===== src/rtl/serial_adder_if.sv =====
// Operand/result bundle for the bit-serial adder.
// master drives the request side, and slave is the adder itself.
interface serial_adder_if #(
  parameter int unsigned WIDTH = 8
);
  logic             start;
  logic [WIDTH-1:0] a;
  logic [WIDTH-1:0] b;
  logic             busy;
  logic             done;
  logic [WIDTH-1:0] sum;
  logic             c_out;

  modport master (
    output start, a, b,
    input  busy, done, sum, c_out
  );

  modport slave (
    input  start, a, b,
    output busy, done, sum, c_out
  );
endinterface


===== src/rtl/serial_adder.sv =====
// Bit-serial WIDTH-bit adder: one full-adder cell (two half adders plus an OR),
// a carry flop and operand shift registers. It adds LSB-first, one bit per clock.
// A start pulse in idle launches an add. The sum and c_out outputs then update once,
// on the last bit, with a one-cycle done pulse.
module serial_adder #(
  parameter int unsigned WIDTH = 8
) (
  input logic            clk,
  input logic            rst_n,
  serial_adder_if.slave  bus
);

  localparam int unsigned CntW = (WIDTH > 1) ? $clog2(WIDTH) : 1;
  localparam logic [CntW-1:0] CntLast = CntW'(WIDTH - 1);

  typedef enum logic [1:0] {StIdle, StBusy, StDone} state_e;

  state_e           state_q;
  logic [WIDTH-1:0] ra_q, rb_q, rs_q, sum_q;
  logic [CntW-1:0]  cnt_q;
  logic             carry_q, c_out_q, busy_q, done_q;

  logic             ha0_s, ha0_c, ha1_s, ha1_c;
  logic             carry_d;
  logic [WIDTH-1:0] ra_shift, rb_shift, rs_shift;

  // Full-adder bit cell built from two half adders; also forms the shifted words.
  always_comb begin
    ha0_s    = ra_q[0] ^ rb_q[0];
    ha0_c    = ra_q[0] & rb_q[0];
    ha1_s    = ha0_s ^ carry_q;
    ha1_c    = ha0_s & carry_q;
    carry_d  = ha0_c | ha1_c;
    ra_shift = ra_q >> 1;
    rb_shift = rb_q >> 1;
    rs_shift = rs_q >> 1;
    // New sum bit enters at the MSB, so after WIDTH steps rs holds the full sum.
    rs_shift[WIDTH-1] = ha1_s;
  end

  // Control FSM plus datapath registers. All outputs are registered.
  always_ff @(posedge clk) begin
    if (!rst_n) begin
      state_q <= StIdle;
      ra_q    <= '0;
      rb_q    <= '0;
      rs_q    <= '0;
      sum_q   <= '0;
      cnt_q   <= '0;
      carry_q <= 1'b0;
      c_out_q <= 1'b0;
      busy_q  <= 1'b0;
      done_q  <= 1'b0;
    end else begin
      unique case (state_q)
        StIdle: begin
          if (bus.start) begin
            state_q <= StBusy;
            ra_q    <= bus.a;
            rb_q    <= bus.b;
            rs_q    <= '0;
            cnt_q   <= '0;
            carry_q <= 1'b0;
            busy_q  <= 1'b1;
          end
        end
        StBusy: begin
          ra_q    <= ra_shift;
          rb_q    <= rb_shift;
          rs_q    <= rs_shift;
          carry_q <= carry_d;
          if (cnt_q == CntLast) begin
            // Publish the result including the bit processed on this edge.
            // The counter holds here instead of wrapping.
            state_q <= StDone;
            busy_q  <= 1'b0;
            done_q  <= 1'b1;
            sum_q   <= rs_shift;
            c_out_q <= carry_d;
          end else begin
            cnt_q <= cnt_q + CntW'(1);
          end
        end
        StDone: begin
          state_q <= StIdle;
          done_q  <= 1'b0;
        end
        default: begin
          state_q <= StIdle;
          busy_q  <= 1'b0;
          done_q  <= 1'b0;
        end
      endcase
    end
  end

  assign bus.busy  = busy_q;
  assign bus.done  = done_q;
  assign bus.sum   = sum_q;
  assign bus.c_out = c_out_q;

endmodule


===== src/flat_wrapper.sv =====
// flat-port wrapper written by rule: the top's interface ports become plain ports
module serial_adder_flat 
#(
  parameter int unsigned WIDTH = 8
)
  (clk, rst_n, bus_start, bus_a, bus_b, bus_busy, bus_done, bus_sum, bus_c_out);
  serial_adder_if #(.WIDTH(WIDTH)) bus_i ();
  input logic clk;
  input logic rst_n;
  input wire logic [$bits(bus_i.start)-1:0] bus_start;
  input wire logic [$bits(bus_i.a)-1:0] bus_a;
  input wire logic [$bits(bus_i.b)-1:0] bus_b;
  output wire logic [$bits(bus_i.busy)-1:0] bus_busy;
  output wire logic [$bits(bus_i.done)-1:0] bus_done;
  output wire logic [$bits(bus_i.sum)-1:0] bus_sum;
  output wire logic [$bits(bus_i.c_out)-1:0] bus_c_out;
  assign bus_i.start = bus_start;
  assign bus_i.a = bus_a;
  assign bus_i.b = bus_b;
  assign bus_busy = bus_i.busy;
  assign bus_done = bus_i.done;
  assign bus_sum = bus_i.sum;
  assign bus_c_out = bus_i.c_out;
  serial_adder #(.WIDTH(WIDTH)) u_core (.clk(clk), .rst_n(rst_n), .bus(bus_i));
endmodule

===== config.mk =====
export PLATFORM = asap7
export DESIGN_NAME = serial_adder_flat
export DESIGN_NICKNAME = d
export VERILOG_FILES = /design/src/rtl/serial_adder_if.sv /design/src/rtl/serial_adder.sv /design/src/flat_wrapper.sv
export SDC_FILE = /design/constraint.sdc
export NUM_CORES = 1
export LEC_CHECK = 0
export BUFFER_PORTS_ARGS = -buffer_cell BUFx2_ASAP7_75t_R
export CAP_MARGIN = 20
export CORE_MARGIN = 2.5
export CORE_UTILIZATION = 50
export CORNER = BC
export CTS_CLUSTER_SIZE = 10
export DETAILED_ROUTE_END_ITERATION = 10
export GPL_TIMING_DRIVEN = 0
export PLACE_DENSITY = 0.73
export SETUP_SLACK_MARGIN = 40.0
export SLEW_MARGIN = 30
export SYNTH_ARGS = -nofsm -noshare
export SYNTH_HDL_FRONTEND = slang
export SYNTH_SLANG_ARGS = --single-unit

===== constraint.sdc =====
# times in ps, capacitances in fF
create_clock -name clk -period 300 [get_ports clk]
set_clock_uncertainty 15 [all_clocks]
set_input_delay 30 -clock clk [delete_from_list [all_inputs] [get_ports clk]]
set_output_delay 30 -clock clk [all_outputs]
set_load 2 [all_outputs]

===== asap7_excerpts/config.mk =====
# Excerpt of asap7/config.mk
# A value set with ?= is a default, which the design's own settings replace.
export DONT_USE_CELLS          = *x1p*_ASAP7* *xp*_ASAP7*
export DONT_USE_CELLS          += SDF* ICG*
export IO_PLACER_H             ?= M4
export IO_PLACER_V             ?= M5
export MIN_ROUTING_LAYER       ?= M2
export MIN_CLK_ROUTING_LAYER   ?= M4
export MAX_ROUTING_LAYER       ?= M7

===== asap7_excerpts/tech.lef =====
# Excerpt of asap7/lef/asap7_tech_1x_201209.lef
LAYER M2
  TYPE ROUTING ;
  DIRECTION HORIZONTAL ;
  WIDTH 0.018 ;
  PITCH 0.045 0.036 ;
END M2
LAYER M3
  TYPE ROUTING ;
  DIRECTION VERTICAL ;
  PITCH 0.036 ;
  WIDTH 0.018 ;
END M3
LAYER M4
  TYPE ROUTING ;
  DIRECTION HORIZONTAL ;
  PITCH 0.048 ;
  WIDTH 0.024 ;
END M4
LAYER M5
  TYPE ROUTING ;
  DIRECTION VERTICAL ;
  PITCH 0.048 ;
  WIDTH 0.024 ;
END M5
LAYER M6
  TYPE ROUTING ;
  DIRECTION HORIZONTAL ;
  PITCH 0.064 ;
  WIDTH 0.032 ;
END M6
LAYER M7
  TYPE ROUTING ;
  DIRECTION VERTICAL ;
  PITCH 0.064 ;
  WIDTH 0.032 ;
  TYPE ROUTING ;
  DIRECTION VERTICAL ;
END M7
# Excerpt of asap7/lef/asap7sc7p5t_28_R_1x_220121a.lef
SITE asap7sc7p5t
  CLASS CORE ;
  SIZE 0.054 BY 0.270 ;
END asap7sc7p5t

===== asap7_excerpts/setRC.tcl =====
# Excerpt of asap7/setRC.tcl
# Resistance in kohm and capacitance in fF, per um of wire. Final timing uses extracted values instead.
set_layer_rc -layer M2 -resistance 4.62311E-02 -capacitance 1.84542E-01
set_layer_rc -layer M3 -resistance 3.63251E-02 -capacitance 1.53955E-01
set_layer_rc -layer M4 -resistance 2.03083E-02 -capacitance 1.89434E-01
set_layer_rc -layer M5 -resistance 1.93005E-02 -capacitance 1.71593E-01
set_layer_rc -layer M6 -resistance 1.18619E-02 -capacitance 1.76146E-01
set_layer_rc -layer M7 -resistance 1.25311E-02 -capacitance 1.47030E-01
set_wire_rc -signal -resistance 3.23151E-02 -capacitance 1.73323E-01
set_wire_rc -clock -resistance 5.13971E-02 -capacitance 1.44549E-01

===== asap7_excerpts/cells.lib =====
/* Parts of the Liberty data used for synthesis and timing (excerpt, values as in the source). It
   holds, for a selection of cell families, the type with the most instances after synthesis. It
   also covers part of the worst setup path after layout. Some of that path's arcs have their delay
   table, in full. Further tables are examples, with their first few index points only. Units and
   nominal conditions, the same in each file, are given once. Other cells, attributes and tables are
   omitted. */
/* asap7/lib/NLDM/asap7sc7p5t_AO_RVT_FF_nldm_211120.lib.gz */
library (asap7sc7p5t_AO_RVT_FF_nldm_211120) {
  delay_model : table_lookup;
  capacitive_load_unit (1,ff);
  leakage_power_unit : "1pW";
  time_unit : "1ps";
  voltage_unit : "1V";
  nom_temperature : 0;
  nom_voltage : 0.77;
  operating_conditions (PVT_0P77V_0C) {
    process : 1;
    temperature : 0;
    voltage : 0.77;
  }
  cell (AO21x1_ASAP7_75t_R) {
    area : 0.08748;
    leakage_power () {
      value : 82.0151;
    }
    pin (Y) {
      direction : output;
      function : "(A1 * A2) + (B)";
    }
    pin (A1) {
      direction : input;
      capacitance : 0.620008;
    }
    pin (A2) {
      direction : input;
      capacitance : 0.634173;
    }
    pin (B) {
      direction : input;
      capacitance : 0.634463;
    }
  }
}
/* asap7/lib/NLDM/asap7sc7p5t_INVBUF_RVT_FF_nldm_220122.lib.gz */
library (asap7sc7p5t_INVBUF_RVT_FF_nldm_211120) {
  cell (INVx1_ASAP7_75t_R) {
    area : 0.04374;
    leakage_power () {
      value : 32.6162;
    }
    pin (Y) {
      direction : output;
      function : "!A";
    }
    pin (A) {
      direction : input;
      capacitance : 0.683716;
    }
  }
}
/* asap7/lib/NLDM/asap7sc7p5t_OA_RVT_FF_nldm_211120.lib.gz */
library (asap7sc7p5t_OA_RVT_FF_nldm_211120) {
  power_lut_template (power_template_7x7_x1) {
    variable_1 : input_transition_time;
    variable_2 : total_output_net_capacitance;
  }
  cell (OA211x2_ASAP7_75t_R) {
    area : 0.11664;
    leakage_power () {
      value : 109.87;
    }
    pin (Y) {
      direction : output;
      function : "(A1 * B * C) + (A2 * B * C)";
      internal_power () {
        related_pin : "C";
        when : "(!A1 * A2 * B)";
        rise_power (power_template_7x7_x1) {
          index_1 ("5, 10");
          index_2 ("1.44, 2.88, 5.76");
          values ( \
            "0.241871, 0.248194, 0.257926", \
            "0.239628, 0.245737, 0.255553" \
          );
        }
      }
    }
    pin (A1) {
      direction : input;
      capacitance : 0.541166;
    }
    pin (A2) {
      direction : input;
      capacitance : 0.570419;
    }
    pin (B) {
      direction : input;
      capacitance : 0.437017;
    }
    pin (C) {
      direction : input;
      capacitance : 0.447261;
    }
  }
}
/* asap7/lib/NLDM/asap7sc7p5t_SIMPLE_RVT_FF_nldm_211120.lib.gz */
library (asap7sc7p5t_SIMPLE_RVT_FF_nldm_250407) {
  lu_table_template (delay_template_7x7) {
    variable_1 : input_net_transition;
    variable_2 : total_output_net_capacitance;
  }
  cell (NAND2x1_ASAP7_75t_R) {
    area : 0.08748;
    cell_leakage_power : 73.0228;
    leakage_power () {
      value : 73.0228;
    }
    pin (Y) {
      direction : output;
      function : "(!A) + (!B)";
    }
    pin (A) {
      direction : input;
      capacitance : 1.07898;
    }
    pin (B) {
      direction : input;
      capacitance : 1.08055;
    }
  }
  cell (NOR3x2_ASAP7_75t_R) {
    area : 0.2916;
    pin (Y) {
      direction : output;
      function : "(!A * !B * !C)";
      timing () {
        related_pin : "C";
        timing_sense : negative_unate;
        timing_type : combinational;
        cell_rise (delay_template_7x7) {
          index_1 ("5, 10, 20, 40, 80, 160, 320");
          index_2 ("1.44, 2.88, 5.76, 11.52, 23.04, 46.08, 92.16");
          values ( \
            "8.90912, 10.8727, 14.7083, 22.2932, 37.3623, 67.4678, 127.706", \
            "10.0331, 12.021, 15.8721, 23.4658, 38.5677, 68.6915, 128.908", \
            "11.5413, 13.7232, 17.7816, 25.4074, 40.5138, 70.6663, 130.866", \
            "13.4497, 15.9277, 20.4299, 28.6732, 43.9732, 74.152, 134.35", \
            "15.4917, 18.5789, 23.9819, 33.3445, 50.0447, 80.765, 141.085", \
            "16.8707, 21.0823, 28.1205, 39.6105, 58.8227, 92.6151, 154.13", \
            "16.7907, 22.6413, 32.1761, 47.1273, 70.8799, 110.168, 178.092" \
          );
        }
      }
    }
    pin (A) {
      direction : input;
      capacitance : 2.90047;
    }
    pin (B) {
      direction : input;
      capacitance : 2.83544;
    }
    pin (C) {
      direction : input;
      capacitance : 2.63188;
    }
  }
  cell (OR3x2_ASAP7_75t_R) {
    area : 0.10206;
    pin (Y) {
      direction : output;
      function : "(A) + (B) + (C)";
      timing () {
        related_pin : "A";
        timing_sense : positive_unate;
        timing_type : combinational;
        cell_fall (delay_template_7x7) {
          index_1 ("5, 10, 20, 40, 80, 160, 320");
          index_2 ("1.44, 2.88, 5.76, 11.52, 23.04, 46.08, 92.16");
          values ( \
            "22.7368, 25.6574, 30.3851, 38.3175, 52.4881, 79.5631, 133.181", \
            "23.9562, 26.8677, 31.597, 39.5291, 53.6926, 80.7688, 134.41", \
            "26.8068, 29.7121, 34.4338, 42.3575, 56.557, 83.638, 137.268", \
            "32.2855, 35.246, 39.9826, 47.9098, 62.1098, 89.1965, 142.821", \
            "40.2805, 43.2826, 48.1743, 56.2906, 70.7073, 97.8667, 151.453", \
            "52.152, 55.3652, 60.4281, 68.5809, 82.9737, 110.359, 164.051", \
            "70.3984, 73.9392, 79.4132, 87.9408, 102.48, 129.606, 183.379" \
          );
        }
      }
    }
    pin (A) {
      direction : input;
      capacitance : 0.654571;
    }
    pin (B) {
      direction : input;
      capacitance : 0.613134;
    }
    pin (C) {
      direction : input;
      capacitance : 0.643408;
    }
  }
}
/* asap7/lib/NLDM/asap7sc7p5t_SEQ_RVT_FF_nldm_220123.lib */
library (asap7sc7p5t_SEQ_RVT_FF_nldm_220123) {
  power_lut_template (passive_power_template_7x1) {
    variable_1 : input_transition_time;
  }
  cell (DFFHQNx1_ASAP7_75t_R) {
    area : 0.2916;
    leakage_power () {
      value : 150.698;
    }
    pin (QN) {
      direction : output;
      function : "IQN";
    }
    pin (CLK) {
      direction : input;
      capacitance : 0.52201;
      internal_power () {
        when : "(!D * !QN)";
        fall_power (passive_power_template_7x1) {
          index_1 ("5, 10, 20");
          values ( \
            "0.729938, 0.724046, 0.718802" \
          );
        }
      }
    }
    pin (D) {
      direction : input;
      capacitance : 0.62135;
    }
    ff (IQN,IQNN) {
      clocked_on : "CLK";
      next_state : "!D";
    }
  }
}

## Word level (Yosys, flattened, before mapping)

Cells that the tools add are included.

- Register bits after elaboration: 41
- Input port bits: 19
- Output and inout port bits: 11
- Logic and storage cells: 51

- Add/subtract/negate cells: 1
- Eq/ne operators: 6
- Multiplexer cells: 19
- Bitwise logic cells: 7
- Reduce and logical (&&, ||, !) cells: 8

Operator list:

| kind | number |
|---|---|
| 8-bit case mux with 2 select lines | 3 |
| 8-bit 2-to-1 mux | 3 |
| 2-bit AND reduction | 4 |
| 3-bit 2-to-1 mux | 2 |
| 3-bit case mux with 2 select lines | 1 |
| 3-bit AND reduction | 2 |
| 1-bit 2-to-1 mux | 4 |
| 2-bit 2-to-1 mux | 2 |
| 2-bit != test, second input constant | 2 |
| 1-bit case mux with 2 select lines | 2 |
| 2-bit case mux with 2 select lines | 1 |
| 3-bit by 1-bit adder with 3-bit output, second input constant | 1 |
| 3-bit == test, second input constant | 1 |
| 1-bit case mux with 3 select lines | 1 |
| 1-bit bitwise AND | 2 |
| 2-bit by 1-bit == test with 1-bit output, second input constant | 1 |
| 2-bit == test, second input constant | 1 |
| 2-bit zero test | 1 |
| 2-bit by 1-bit != test with 1-bit output, second input constant | 1 |
| 1-bit inverter | 2 |
| 2-bit nonzero test | 1 |
| 1-bit XOR | 2 |
| 1-bit OR | 1 |

## Longest topological paths before layout

- Depth after elaboration: 4
- Depth in mapped cells: 6
- Gate-level depth less buffers: 4

## Least setup slack after synthesis

No wires, ideal clock.

- Path type: flip-flop to flip-flop
- Start point: register u_core.carry_q
- End point: register u_core.sum_q[7], in the netlist u_core.bus.sum[7]
- Library setup time: 15.2 ps
- Data arrival time: 134.5 ps
- Data required time: 269.8 ps
- Path slack: 135.3 ps
- Cell stages (with the launch flop): 5
- Buffers on the path: 0
- Clock period less this slack: 164.7 ps
- Cells stage by stage: DFFHQNx1 -> INVx1 -> FAx1 -> NAND2x1 -> OA211x2

- Longest elaborated chain between the ends: 1

Ends and longest elaborated chain:

| item | line | RTL |
|---|---|---|
| start: declaration | serial_adder.sv:21 | `logic carry_q, c_out_q, busy_q, done_q;` |
| start signal: assignment | serial_adder.sv:71 | `carry_q <= carry_d;` |
| 1-bit XOR | serial_adder.sv:31 | `ha1_s = ha0_s ^ carry_q;` |
| end signal: assignment | serial_adder.sv:78 | `sum_q <= rs_shift;` |
| end: declaration | serial_adder.sv:19 | `logic [WIDTH-1:0] ra_q, rb_q, rs_q, sum_q;` |

No other way between the ends.
A chain may end at the register's enable or synchronous reset.

## Final worst setup path

- Start point: register u_core.cnt_q[1]
- End point: register u_core.sum_q[7], in the netlist u_core.bus.sum[7]

- Longest elaborated chain between the ends: 2

Ends and longest elaborated chain:

| item | line | RTL |
|---|---|---|
| start: declaration | serial_adder.sv:20 | `logic [CntW-1:0] cnt_q;` |
| start signal: assignment | serial_adder.sv:81 | `cnt_q <= cnt_q + CntW'(1);` |
| 3-bit == test | serial_adder.sv:72 | `if (cnt_q == CntLast) begin` |
| 2-bit AND reduction (no line) | n/a |  |

No other way between the ends.

## Cells and area after synthesis, for the excerpt's cell types

Cells by type:

| library cell | number | area (µm²) |
|---|---|---|
| DFFHQNx1 | 40 | 11.664 |
| INVx1 | 23 | 1.006 |
| AO21x1 | 18 | 1.575 |
| OA211x2 | 17 | 1.983 |
| NAND2x1 | 15 | 1.312 |
| NOR3x2 | 1 | 0.292 |
| OR3x2 | 1 | 0.102 |
| types not in the excerpt (22) | 70 | 8.544 |
| all cells | 185 | 26.477 |

## Worst setup path after layout, arc by arc

With extracted wires. A load is pins plus wire; the timer also models wire resistance, so a delay can differ from the table's value at that load.

- Path type: flip-flop to flip-flop
- Launch clock arrival: 39.6 ps

Arc by arc:

| library cell | arc | edges | input wire delay (ps) | input transition (ps) | load (fF) | arc delay (ps) | arrival at the output (ps) |
|---|---|---|---|---|---|---|---|
| DFFHQNx1 | CLK -> QN | rise -> fall | 0.0 | 28.6 | 4.78 | 53.0 | 92.6 |
| OR3x2 | A -> Y | fall -> fall | 0.7 | 35.9 | 4.30 | 36.3 | 129.5 |
| NOR3x2 | C -> Y | fall -> rise | 0.3 | 18.6 | 2.09 | 12.3 | 142.1 |
| BUFx2 | A -> Y | rise -> rise | 0.1 | 13.6 | 7.71 | 23.3 | 165.5 |
| OA211x2 | A2 -> Y | rise -> rise | 2.7 | 28.7 | 0.85 | 23.6 | 191.8 |

- Data arrival time: 191.8 ps
- Data required time: 316.6 ps
- Path slack: 124.7 ps

==> results.toml <==
[outcome]
outcome = "complete, no violations"

[cts]
ctsResizeCount = 0
cts-htree-levels = 2
hold_buffers = 2
clkTransAtPathRegs_ps = 29
clock_path_buffers = 2
clkSinkCount = 40
post-cts-setup-buffers = 0
clkLatencyLatePin_ps = 40
cts_tree = "done"
cts_inserted_buffers = 5
root_buffer = "BUFx2"

[global_routing]
grt_pass1_vias = 1695
grtUsageTotal_pct = 4.094
grt_overflow = 0
grt_max_degree = 14
grt_pass1_wl_um = 811

[flow_run]
cap_violations = 0

[final_layout]
num_antenna_cells = 0
drive_above_1_share_pct = 38.12
stdcell_count = 275
area_growth_pct = 18.17
fin_nets = 242

[logic_synthesis]
synthCells = 185
seq_area_frac_synth_pct = 44.05
ys_ff_latch = 40
synth_simple_gate_area_share_pct = 17.24
synth.top_cell.area_share_pct = 44.05
synth_comb_area_leader = "compound AO/OA/AOI/OAI gates"
synth_compound_area_share_pct = 27.04
synth_warnings = 1
synthesis.area_sq_um = 26.48
synth_xor_area_share_pct = 0
synth_top_area_cell = "DFFHQNx1"
synth-adder-area-share_pct = 0.7709
ys_top_cells_by_area = "DFFHQNx1 44%, OA211x2 7.5%, AOI221x1 6.2%"
ys_types = 29
syn_area_per_cell_sq_um = 0.1431
synth_nets = 205

[sta]
period_minus_slack_ps = 175.3
setup_viol = 0
layout_setup_ws_ps = 124.7
tightest_slew_ps = 57.37
hold_ws_ps = 6.563
setup_tns_ps = 0
timing.slew.headroom_pct = 82.07
hold_violations = 0
finalCritPeriodShare_pct = 58.43
maxSlewViolCount = 0
rsz0062_at_grt = "no"
max_freq_ghz = 5.705

[route]
ant_nets = 0
drc = 0
avgViaCountPerCell = 6.451
wirelength_um = 497
dr.pass1.iters = 3
vias = 1774
wl_per_cell_um = 1.807
drtIter0Drc = 30

[die]
start_util_pct = 52.12
boundaryPins = 30
die_h_um = 12.28
coreArea_sq_um = 50.80
die_area_sq_um = 150.7
std_cell_rows = 26
die_w_um = 12.28

[power_and_ir_drop]
p_leak_uw = 0.01895
cellPowerDensity_mw_per_mm2 = 14100
ir_worst_vdd_v = 0.004261
total_power_uw = 441.2

[setup_path]
crit_start = "u_core.cnt_q[1]"
endpoint_kind = "flop"
worstReg2RegEnd = "u_core.bus.sum[7]"
rrSetupSlack_ps = 125
rr_startpoint = "u_core.cnt_q[1]"
crit_fanout = 10
rr_worst_depth = 4
crit_path_start_kind = "flop"
cp_data_required_time_ps = 317
worstSetupEndpoint = "u_core.bus.sum[7]"
critPathKind = "reg -> reg"
arrival_ps = 192

[place]
post-place-ws_ps = 127.2
routabilityCongestion = 0.4937
dpl.cell_count = 264
hpwl_um = 372.4
port_buffers = 27

[hold_path]
hold_path_class = "in -> reg"
[area by class of cell]
class	count	area, sq um
Clock inverter	1	0.07290
Fill cell	263	19.51
Multi-Input combinational cell	105	11.93
Buffer	14	1.662
Timing Repair Buffer	30	2.187
Inverter	26	1.225
Tap cell	52	1.516
Clock buffer	7	1.035
Sequential cell	40	11.66
[state kept, by name, indices dropped and copies added (netlist names)]
signal            flops
u_core.ra_q           8
u_core.state_q        2
u_core.bus.c_out      1
u_core.rs_q           7
u_core.cnt_q          3
u_core.bus.sum        8
u_core.bus.done       1
u_core.carry_q        1
u_core.rb_q           8
u_core.bus.busy       1
[placed cells by master (no fill, tap or decap)]
| cell | instances |
|---|---|
| BUFx2 | 41 |
| DFFHQNx1 | 40 |
| INVx1 | 23 |
| AO21x1 | 18 |
| OA211x2 | 17 |
| NAND2x1 | 15 |
| AND3x1 | 9 |
| OAI22x1 | 8 |
| AOI221x1 | 8 |
| NOR2x1 | 7 |
| BUFx6f | 6 |
| AND2x2 | 5 |
| OR3x1 | 4 |
| INVx3 | 2 |
| AND2x4 | 2 |
| AOI211x1 | 2 |
| AO32x1 | 2 |
| INVx2 | 1 |
| OR3x2 | 1 |
| NOR3x2 | 1 |
| BUFx3 | 1 |
| INVx4 | 1 |
| OAI21x1 | 1 |
| NAND2x2 | 1 |
| OR2x2 | 1 |
| OA21x2 | 1 |
| BUFx12f | 1 |
| NOR2x2 | 1 |
| FAx1 | 1 |
| BUFx24 | 1 |
| BUFx12 | 1 |
[routing by layer]
metal | up-vias | global-route usage (%) | part of all wire, % | wire (um)
M1 | 704 | - | - | -
M2 | 954 | 8.277 | 38 | 187
M3 | 90 | 7.932 | 47 | 235
M4 | 26 | 2.356 | 10 | 50
M5 | 0 | 1.405 | 4.6 | 23
M6 | 0 | 0 | 0 | 0
M7 | - | 0 | 0 | 0
[power breakdown]
group          internal, uW  total, uW  switching [uW]
combinational          30.5       61.3            30.8
clock                  91.3        161            69.2
sequential              212        219            7.50
[kinds of logic after synthesis]
family                     count (synthesis)
DFF                                       40
and+or+nand+nor                           47
buffers and inverters                     40
adders and majority gates                  1
AOI/OAI and AO/OA                         57
[synth_stat cells (all sizes together)]
cell type / number
OAI21: 1
AOI211: 2
INV: 26
OA211: 17
DFFHQN: 40
OAI22: 8
FA: 1
AND3: 9
NAND2: 16
OR3: 5
AOI221: 8
OA21: 1
OR2: 1
AO21: 18
BUF: 14
AO32: 2
AND2: 7
NOR3: 1
NOR2: 8
[worst min-delay path by stage]
stage	endpoint	cells after the start	start	slack, ps
after global routing	u_core.rb_q[6]	3	bus_b[6]	4
after floorplan	u_core.carry_q	1	u_core.carry_q	20
after detailed placement	u_core.carry_q	1	u_core.carry_q	21
final	u_core.rb_q[6]	3	bus_b[6]	7
after CTS	u_core.ra_q[7]	3	bus_a[7]	0.2
after global placement	u_core.carry_q	1	u_core.carry_q	20
[metrics by stage]
step	util (%)	area (sq um)
finish	61.60	31.29
CTS	61.45	31.22
global route	61.60	31.29
floorplan	-	26.48
global placement	58.98	29.96
detailed placement	58.98	29.96
[worst max-delay path, cell delays in order, from the launching register on]
cell and delay (ps):
DFFHQNx1 53, OR3x2 36, NOR3x2 12, BUFx2 23
OA211x2 24
(Power assumes the default switching activity.)
